[config.mk]
export PLATFORM = asap7
export DESIGN_NAME = encrypt_display_ctrl_flat
export DESIGN_NICKNAME = d
export VERILOG_FILES = /design/src/rtl/encrypt_display_if.sv /design/src/rtl/encrypt_display_ctrl.sv /design/src/flat_wrapper.sv
export SDC_FILE = /design/constraint.sdc
export NUM_CORES = 1
export LEC_CHECK = 0
export BUFFER_PORTS_ARGS = -buffer_cell BUFx4_ASAP7_75t_R
export CORE_MARGIN = 1
export CORE_UTILIZATION = 60
export CORNER = TC
export CTS_BUF_LIST = BUFx8_ASAP7_75t_R
export DETAILED_ROUTE_END_ITERATION = 8
export HOLD_SLACK_MARGIN = 6.0
export PLACE_DENSITY = 0.84
export SYNTH_ARGS = -nofsm -noshare
export SYNTH_HDL_FRONTEND = slang
export SYNTH_SLANG_ARGS = --single-unit
[constraint.sdc]
# times in ps, capacitances in fF
create_clock -name clk -period 350 [get_ports clk]
set_input_delay 17.5 -clock clk [delete_from_list [all_inputs] [get_ports clk]]
set_output_delay 17.5 -clock clk [all_outputs]
set_load 0.5 [all_outputs]
[src/rtl/encrypt_display_if.sv]
// encrypt_display_if: control and decoder-facing signals of the encrypt display controller.
interface encrypt_display_if;
    logic        clear;
    logic        load;
    logic [15:0] code_in;
    logic        reveal_req;
    logic [1:0]  reveal_sel;
    logic [3:0]  digit0;
    logic [3:0]  digit1;
    logic [3:0]  digit2;
    logic [3:0]  digit3;
    logic [3:0]  encrypt_on;
    logic [2:0]  reveals_left;
    logic [1:0]  state_o;
    logic        load_err;
    logic        reveal_deny;
    modport master (
        output clear, load, code_in, reveal_req, reveal_sel,
        input  digit0, digit1, digit2, digit3, encrypt_on, reveals_left, state_o, load_err, reveal_deny
    );
    modport slave (
        input  clear, load, code_in, reveal_req, reveal_sel,
        output digit0, digit1, digit2, digit3, encrypt_on, reveals_left, state_o, load_err, reveal_deny
    );
endinterface

[src/rtl/encrypt_display_ctrl.sv]
// encrypt_display_ctrl: holds a 4-digit BCD code and sequences plain show, full encryption
// and a limited number of timed single-digit reveals for four seven-segment decoders.
module encrypt_display_ctrl #(
    parameter int SHOW_CYCLES   = 50_000_000,
    parameter int REVEAL_CYCLES = 25_000_000,
    parameter int MAX_REVEALS   = 3,
    parameter int TIMER_W       = 26
) (
    input logic              clk,
    input logic              rst,
    encrypt_display_if.slave bus
);
    typedef enum logic [1:0] {IDLE = 2'b00, SHOW = 2'b01, HIDDEN = 2'b10, REVEAL = 2'b11} state_t;
    state_t st, st_nx;
    logic [15:0] code, code_nx;
    logic [3:0] enc, enc_nx;
    logic [2:0] left, left_nx;
    logic [TIMER_W-1:0] tmr, tmr_nx;
    logic err, err_nx, deny, deny_nx, valid, expire, timed;
    assign valid = bus.code_in[3:0] <= 4'd9 && bus.code_in[7:4] <= 4'd9 &&
                   bus.code_in[11:8] <= 4'd9 && bus.code_in[15:12] <= 4'd9;
    assign expire = tmr == '0;
    assign timed = st == SHOW || st == REVEAL;
    always_ff @(posedge clk or negedge rst) begin
        if (!rst) begin
            st <= IDLE;
            code <= '0;
            enc <= '0;
            left <= 3'(MAX_REVEALS);
            tmr <= '0;
            err <= 1'b0;
            deny <= 1'b0;
        end else begin
            st <= st_nx;
            code <= code_nx;
            enc <= enc_nx;
            left <= left_nx;
            tmr <= tmr_nx;
            err <= err_nx;
            deny <= deny_nx;
        end
    end
    always_comb begin
        st_nx = st;
        if (bus.clear) st_nx = IDLE;
        else if (bus.load) st_nx = valid ? SHOW : st;
        else if (st == HIDDEN && bus.reveal_req && left != '0) st_nx = REVEAL;
        else if (timed && expire) st_nx = HIDDEN;
    end
    // A rejected load consumes the cycle: nothing else advances, including the timer.
    always_comb begin
        code_nx = code;
        enc_nx = enc;
        left_nx = left;
        tmr_nx = tmr;
        err_nx = 1'b0;
        deny_nx = 1'b0;
        if (bus.clear) begin
            code_nx = '0;
            enc_nx = '0;
            left_nx = 3'(MAX_REVEALS);
            tmr_nx = '0;
        end else if (bus.load) begin
            err_nx = !valid;
            code_nx = valid ? bus.code_in : code;
            enc_nx = valid ? 4'b0000 : enc;
            left_nx = valid ? 3'(MAX_REVEALS) : left;
            tmr_nx = valid ? TIMER_W'(SHOW_CYCLES - 1) : tmr;
        end else if (st == HIDDEN && bus.reveal_req) begin
            deny_nx = left == '0;
            enc_nx = left != '0 ? ~(4'b0001 << bus.reveal_sel) : enc;
            left_nx = left != '0 ? left - 3'd1 : left;
            tmr_nx = left != '0 ? TIMER_W'(REVEAL_CYCLES - 1) : tmr;
        end else if (timed) begin
            enc_nx = expire ? 4'b1111 : enc;
            tmr_nx = expire ? '0 : tmr - 1'b1;
        end
    end
    assign bus.digit0 = code[3:0];
    assign bus.digit1 = code[7:4];
    assign bus.digit2 = code[11:8];
    assign bus.digit3 = code[15:12];
    assign bus.encrypt_on = enc;
    assign bus.reveals_left = left;
    assign bus.state_o = st;
    assign bus.load_err = err;
    assign bus.reveal_deny = deny;
endmodule

[src/flat_wrapper.sv]
// flat-port wrapper written by rule: the top's interface ports become plain ports
module encrypt_display_ctrl_flat 
#(
    parameter int SHOW_CYCLES   = 50_000_000,
    parameter int REVEAL_CYCLES = 25_000_000,
    parameter int MAX_REVEALS   = 3,
    parameter int TIMER_W       = 26
)
  (clk, rst, bus_clear, bus_load, bus_code_in, bus_reveal_req, bus_reveal_sel, bus_digit0, bus_digit1, bus_digit2, bus_digit3, bus_encrypt_on, bus_reveals_left, bus_state_o, bus_load_err, bus_reveal_deny);
  encrypt_display_if bus_i ();
  input logic clk;
  input logic rst;
  input wire logic [$bits(bus_i.clear)-1:0] bus_clear;
  input wire logic [$bits(bus_i.load)-1:0] bus_load;
  input wire logic [$bits(bus_i.code_in)-1:0] bus_code_in;
  input wire logic [$bits(bus_i.reveal_req)-1:0] bus_reveal_req;
  input wire logic [$bits(bus_i.reveal_sel)-1:0] bus_reveal_sel;
  output wire logic [$bits(bus_i.digit0)-1:0] bus_digit0;
  output wire logic [$bits(bus_i.digit1)-1:0] bus_digit1;
  output wire logic [$bits(bus_i.digit2)-1:0] bus_digit2;
  output wire logic [$bits(bus_i.digit3)-1:0] bus_digit3;
  output wire logic [$bits(bus_i.encrypt_on)-1:0] bus_encrypt_on;
  output wire logic [$bits(bus_i.reveals_left)-1:0] bus_reveals_left;
  output wire logic [$bits(bus_i.state_o)-1:0] bus_state_o;
  output wire logic [$bits(bus_i.load_err)-1:0] bus_load_err;
  output wire logic [$bits(bus_i.reveal_deny)-1:0] bus_reveal_deny;
  assign bus_i.clear = bus_clear;
  assign bus_i.load = bus_load;
  assign bus_i.code_in = bus_code_in;
  assign bus_i.reveal_req = bus_reveal_req;
  assign bus_i.reveal_sel = bus_reveal_sel;
  assign bus_digit0 = bus_i.digit0;
  assign bus_digit1 = bus_i.digit1;
  assign bus_digit2 = bus_i.digit2;
  assign bus_digit3 = bus_i.digit3;
  assign bus_encrypt_on = bus_i.encrypt_on;
  assign bus_reveals_left = bus_i.reveals_left;
  assign bus_state_o = bus_i.state_o;
  assign bus_load_err = bus_i.load_err;
  assign bus_reveal_deny = bus_i.reveal_deny;
  encrypt_display_ctrl #(.SHOW_CYCLES(SHOW_CYCLES), .REVEAL_CYCLES(REVEAL_CYCLES), .MAX_REVEALS(MAX_REVEALS), .TIMER_W(TIMER_W)) u_core (.clk(clk), .rst(rst), .bus(bus_i));
endmodule
==> metrics, run 1 <==
most instantiated cells after synthesis=INVx1_ASAP7_75t_R (64), DFFASRHQNx1_ASAP7_75t_R (53), OR3x1_ASAP7_75t_R (23); reg2reg start=u_core.tmr[1]; synth-to-layout area growth=24.0%; share of synthesized flip-flops with an asynchronous set or reset=100%; count of input and output buffers=49; DRC violation count after routing=0; VDD IR max=2.71 mV; detailed-routing wirelength on M2=308 microns; setup repair after global routing missed its margin=no; total half-perimeter wirelength after legalization and detailed placement=677 microns; summed negative setup slack over all endpoints=0 ps; Routed WL=915 microns; floorplan row count=32; post-layout net count=478; instance count of the mapped netlist=338; Die Footprint=116 sq um; first-pass detailed-route iteration total=4; # fillers=398; Critical Path Source Type=flip-flop; dominant combinational cell family by area after synthesis=compound AO/OA/AOI/OAI gates; Crit Path Class=flip-flop to flip-flop; run status=complete, no violations; count of endpoints failing hold in the final timing report=0; peak fanout along the critical path=9; count of cell types in the netlist=32; Critical Path Sink Type=flip-flop; type of the tightest min-delay check=input pin to flip-flop; Mean Syn Cell Area=0.137 sq um; remaining max-slew budget at the tightest pin=58.4%; routed vias=3,515; max-cap check violation count=0; first-iteration detailed-routing DRC count=84; count of H-tree levels built during CTS=2; adder-cell share of the synthesized area=0%; aggregate global routing overflow=0; #FFs+latches synth=53; TritonCTS sink count=53; worst path arrival time=388 ps; buffer type at the clock tree root=BUFx8_ASAP7_75t_R; total length of routed M4 wires=114 microns; starting density of the core=61.2%; primary flip-flop cell chosen by synthesis mapping=DFFASRHQNx1_ASAP7_75t_R; final worst clock skew=3.99 ps; ports placed on the boundary=50; post-synthesis compound-gate area fraction=24.6%; share of synthesized cell area in and, or, nand and nor gates=21.2%; Clock Pin Slew Worst Setup and Hold Paths=19 ps; vertical extent of the die=10.8 microns; routed wl M3=459 microns; Synth area leaders=DFFASRHQNx1_ASAP7_75t_R (43%), INVx1_ASAP7_75t_R (6.0%), OAI21x1_ASAP7_75t_R (5.3%), OA21x2_ASAP7_75t_R (4.4%), OR3x1_ASAP7_75t_R (4.3%); final weighted congestion in routability-driven placement=0.539; YS warnings=1; maximum root-to-sink buffer count=2; post-synth design cell area=46.3 sq um; Max Used Layer=M5; share of Yosys cell area claimed by the top area cell type=43.4%; number of global-route vias before repair=3,095; detailed-route vias per instance=6.76; critical hold path startpoint=bus_code_in[6]; post-layout min period=344 ps; final count of pins violating max slew=0; endpoint required time on the critical path=393 ps; ANT nets after route=0; most area-hungry cell type in the Yosys netlist=DFFASRHQNx1_ASAP7_75t_R; static leakage=43.6 nW; sequential element share of the synthesized area=43.4%; maximum number of pins on one net before global-route repair=54; worst slack at placement=6.37 ps; Die W=10.8 microns; final critical-path share of the clock period=98.3%; maximum clock frequency=2910 MHz; global-route total usage across every layer=9.93%; fraction of synthesized cell area in xor and xnor cells=1.73%; total clock buffers created by CTS=5; core box area=75.6 sq um; Power Dens Cells=7040 mW/mm^2; Least-Margin Pin Slew=133 ps; library cell with the highest instance count after synthesis=INVx1_ASAP7_75t_R; Crit. Startpoint=u_core.tmr[1]; later-pin clock latency in the skew report=51 ps; CTS tree=done; detailed-route wire length per cell=1.76 microns; share of layout cells above drive strength 1=30.0%; total of endpoints with negative setup slack in the final report=0; total inserted antenna cells=0; first-pass GRT wire length=1.48 mm; Worst Slack Setup Final=5.81 ps
state kept, by name, indices dropped and copies added, names as in the netlist:
signal,cells
u_core.bus.reveals_left,3
u_core.bus.load_err,1
u_core.bus.state_o,2
u_core.bus.encrypt_on,4
u_core.bus.reveal_deny,1
u_core.tmr,26
u_core.code,16
repair_timing:
action	CTS	global route
setup endpoints to repair	0	4
resized for setup	0	1
setup buffers	0	0
endpoints found under the hold margin	55	7
hold buffers	5	6
power breakdown:
group / internal [mW] / leakage (nW) / total [mW] / switching, mW
clock network: 0.0610 / 1.61 / 0.120 / 0.0590
logic: 0.0655 / 33.9 / 0.134 / 0.0682
registers: 0.134 / 8.05 / 0.150 / 0.0157
total: 0.261 / 43.6 / 0.404 / 0.143
worst paths after layout:
check / to / slack (ps) / depth (start not counted)
min in group asynchronous: u_core.code[3] / 18 / 3
max in group asynchronous: u_core.bus.reveals_left[1] / 264 / 3
setup / recovery: u_core.tmr[15] / 6 / 6
setup reg to reg: u_core.tmr[15] / 6 / 6
hold reg to reg: u_core.code[8] / 55 / 1
hold / removal: u_core.code[6] / 6 / 4
critical path, cell delays in order, from the launching register on:
cell	delay, ps
DFFASRHQNx1_ASAP7_75t_R	75
AND5x2_ASAP7_75t_R	52
AND5x2_ASAP7_75t_R	55
AND4x2_ASAP7_75t_R	52
NOR3x2_ASAP7_75t_R	23
OA211x2_ASAP7_75t_R	44
AO221x2_ASAP7_75t_R	36
through the flow:
| stage | instance area, sq um | hold WS (ps) | utilization (%) | std cells | power, mW |
|---|---|---|---|---|---|
| 6_report | 57.4 | 6.05 | 75.9 | 520 | 0.404 |
| 2_1_floorplan | 48.6 | -9.17 | - | 390 | 0.253 |
| 3_3_place_gp | 55.4 | 46.2 | 73.3 | 501 | 0.282 |
| 3_5_place_dp | 55.4 | 45.9 | 73.3 | 501 | 0.283 |
| 4_1_cts | 56.9 | 6.06 | 75.3 | 514 | 0.403 |
| 5_1_grt | 57.4 | 6.04 | 75.9 | 520 | 0.417 |
cell usage in the layout, fill, tap and decap left out, drive strengths merged:
| master | instances |
|---|---|
| BUF | 80 |
| INV | 66 |
| DFFASRHQN | 53 |
| TIEHI | 53 |
| OR3 | 23 |
| OAI21 | 21 |
| OA21 | 20 |
| AO21 | 20 |
| AND3 | 17 |
| NAND2 | 13 |
| OAI22 | 12 |
| AOI21 | 11 |
| AND2 | 11 |
| AND4 | 11 |
| NOR2 | 7 |
| AND5 | 7 |
| OR2 | 6 |
| AO32 | 6 |
| XNOR2 | 4 |
| AO221 | 4 |
| OR4 | 3 |
| OA211 | 3 |
| AO31 | 2 |
| NAND3 | 1 |
| NOR3 | 1 |
| XOR2 | 1 |
logic make-up (layout without fill, tap and decap cells):
logic type | Yosys count | in the layout
other | 1 | 53
AND/OR/NAND/NOR | 100 | 100
buffers and inverters | 80 | 146
XOR/XNOR | 5 | 5
AO/OA/AOI/OAI | 99 | 99
flip-flops | 53 | 53
metal layers:
metal,vias to the layer above,global-route usage [%]
M5,0,2.70
M6,0,0
M3,255,20.2
M1,1339,-
M2,1890,23.1
M4,31,2.60
M7,-,0
cell type report:
cell class,count,area (sq um),area share [%]
well taps,64,1.87,3.25
repair buffers,74,7.09,12.3
inverters,64,2.80,4.88
clock buffers,6,1.05,1.83
multi-input cells,204,22.0,38.4
tie cells,53,2.32,4.04
clock inverters,2,0.160,0.279
flip-flops and latches,53,20.1,35.0
No activity file was read; power rests on OpenSTA's default activity.
==> inputs of run 2 (changes only) <==
--- a/config.mk
+++ b/config.mk
@@ -7,12 +7,13 @@
 export LEC_CHECK = 0
 export BUFFER_PORTS_ARGS = -buffer_cell BUFx4_ASAP7_75t_R
 export CORE_MARGIN = 1
-export CORE_UTILIZATION = 60
+export CORE_UTILIZATION = 64
 export CORNER = TC
 export CTS_BUF_LIST = BUFx8_ASAP7_75t_R
 export DETAILED_ROUTE_END_ITERATION = 8
 export HOLD_SLACK_MARGIN = 6.0
-export PLACE_DENSITY = 0.84
+export PLACE_DENSITY = 0.89
+export SETUP_SLACK_MARGIN = 20.0
 export SYNTH_ARGS = -nofsm -noshare
 export SYNTH_HDL_FRONTEND = slang
 export SYNTH_SLANG_ARGS = --single-unit
==> constraint.sdc (replaced) <==
# times in ps, capacitances in fF
create_clock -name clk -period 430 [get_ports clk]
set_input_delay 21.5 -clock clk [delete_from_list [all_inputs] [get_ports clk]]
set_output_delay 21.5 -clock clk [all_outputs]
set_load 0.5 [all_outputs]
==> metrics, run 2 (synthesized netlist as in run 1, its figures left out) <==
routed vias=3,481; Die Footprint=110 sq um; total placed instance area=54.2 sq um; Routed WL=894 microns; final critical-path share of the clock period=87.0%; count of input and output buffers=49; remaining max-slew budget at the tightest pin=45.7%; Power Dens Cells=5650 mW/mm^2; # fillers=353; type of the tightest min-delay check=input pin to asynchronous set/reset pin; share of layout cells above drive strength 1=26.3%; count of H-tree levels built during CTS=2; aggregate global routing overflow=0; first-pass GRT wire length=1.47 mm; worst path arrival time=418 ps; setup repair after global routing missed its margin=no; starting density of the core=65.6%; post-layout net count=456; buffer type at the clock tree root=BUFx8_ASAP7_75t_R; worst slack at placement=62.5 ps; maximum number of pins on one net before global-route repair=54; static leakage=40.6 nW; Crit Path Class=flip-flop to flip-flop; detailed-route vias per instance=7.02; maximum root-to-sink buffer count=2; Worst Slack Setup Final=55.9 ps; run status=complete, no violations; DRC violation count after routing=0; floorplan row count=31; later-pin clock latency in the skew report=50 ps; Die W=10.5 microns; most common cell after layout, fill and taps aside=INVx1_ASAP7_75t_R; number of global-route vias before repair=3,140; Clock Pin Slew Worst Setup and Hold Paths=19 ps; maximum clock frequency=2670 MHz; core box area=70.5 sq um; CTS tree=done; most flop-heavy register=u_core.tmr; ports placed on the boundary=50; Critical Path Source Type=flip-flop; first-pass detailed-route iteration total=4; area of all placed cells without fillers=55.4 sq um; TritonCTS sink count=53; final count of pins violating max slew=0; post-layout min period=374 ps; final worst clock skew=3.64 ps; Crit. Startpoint=u_core.tmr[0]; ANT nets after route=0; total of endpoints with negative setup slack in the final report=0; detailed-route wire length per cell=1.80 microns; max-cap check violation count=0; vertical extent of the die=10.5 microns; total half-perimeter wirelength after legalization and detailed placement=681 microns; summed negative setup slack over all endpoints=0 ps; total inserted antenna cells=0; highest-count cells in the layout ignoring fill and taps=INVx1_ASAP7_75t_R (64), DFFASRHQNx1_ASAP7_75t_R (53), TIEHIx1_ASAP7_75t_R (53); total clock buffers created by CTS=5; Least-Margin Pin Slew=174 ps; flip-flop count of the largest register, all copies and words added=26; first-iteration detailed-routing DRC count=103; global-route total usage across every layer=10.1%; VDD IR max=1.98 mV; final weighted congestion in routability-driven placement=0.565; endpoint required time on the critical path=474 ps; peak fanout along the critical path=9; reg2reg start=u_core.tmr[0]; Critical Path Sink Type=flip-flop; count of endpoints failing hold in the final timing report=0; synth-to-layout area growth=19.6%
==> run 2: changes by cell type in the layout (fill, tap and decap cells not counted), sizes merged <==
cell  previous run  this run
BUF             80        57
INV             66        67
==> run 2: critical path, cell delays in order, from the launching register on <==
cell and delay [ps]:
DFFASRHQNx1_ASAP7_75t_R 79, AND5x2_ASAP7_75t_R 49, AND5x2_ASAP7_75t_R 54, AND4x1_ASAP7_75t_R 69, NOR3x2_ASAP7_75t_R 34, OA211x2_ASAP7_75t_R 45
AO221x2_ASAP7_75t_R 35
==> run 2: final timing paths <==
| kind | to | slack [ps] | depth (start not counted) |
|---|---|---|---|
| setup / recovery | u_core.tmr[15] | 56 | 6 |
| hold / removal | u_core.code[12] | 5 | 2 |
| setup reg to reg | u_core.tmr[15] | 56 | 6 |
| hold reg to reg | u_core.code[7] | 55 | 1 |
| max in group asynchronous | u_core.bus.reveals_left[1] | 352 | 2 |
| min in group clk | u_core.code[0] | 9 | 4 |
==> run 2: layout make-up <==
cell class	count	area (sq um)	share of cell area, %
multi-input combinational	204	22.0	39.8
inverter	64	2.80	5.06
tap	62	1.81	3.27
sequential	53	20.1	36.3
timing repair buffer	52	5.25	9.48
clock buffer	5	0.875	1.58
tie	53	2.32	4.19
clock inverter	3	0.204	0.369
==> run 2: per-layer routing <==
layer / part of all wire (%) / track usage (%) / wire length, microns
M4: 12 / 2.24 / 108
M3: 53 / 21.7 / 472
M2: 32 / 22.5 / 287
M6: 0 / 0 / 0
M7: 0 / 0 / 0
M5: 2.9 / 2.68 / 26
==> run 2: power breakdown <==
group          switching (mW)  leakage (nW)  internal (mW)
sequential             0.0153          8.05          0.109
combinational          0.0511          31.2         0.0478
clock                  0.0470          1.40         0.0421
==> run 2: repair_timing <==
| item | in CTS | in global routing |
|---|---|---|
| hold buffers | 1 | 0 |
| endpoints found under the hold margin | 51 | 0 |
| resized for setup | 0 | 0 |
| setup buffers | 0 | 0 |
==> run 2: metrics by stage <==
step	hold slack (ps)	power [mW]	util, %	instances
6_report	5.24	0.313	78.5	496
5_1_grt	8.47	0.322	78.5	496
4_1_cts	9.49	0.313	78.5	496
3_5_place_dp	50.0	0.225	76.9	487
3_3_place_gp	49.3	0.223	76.9	487
2_1_floorplan	-5.17	0.206	-	390
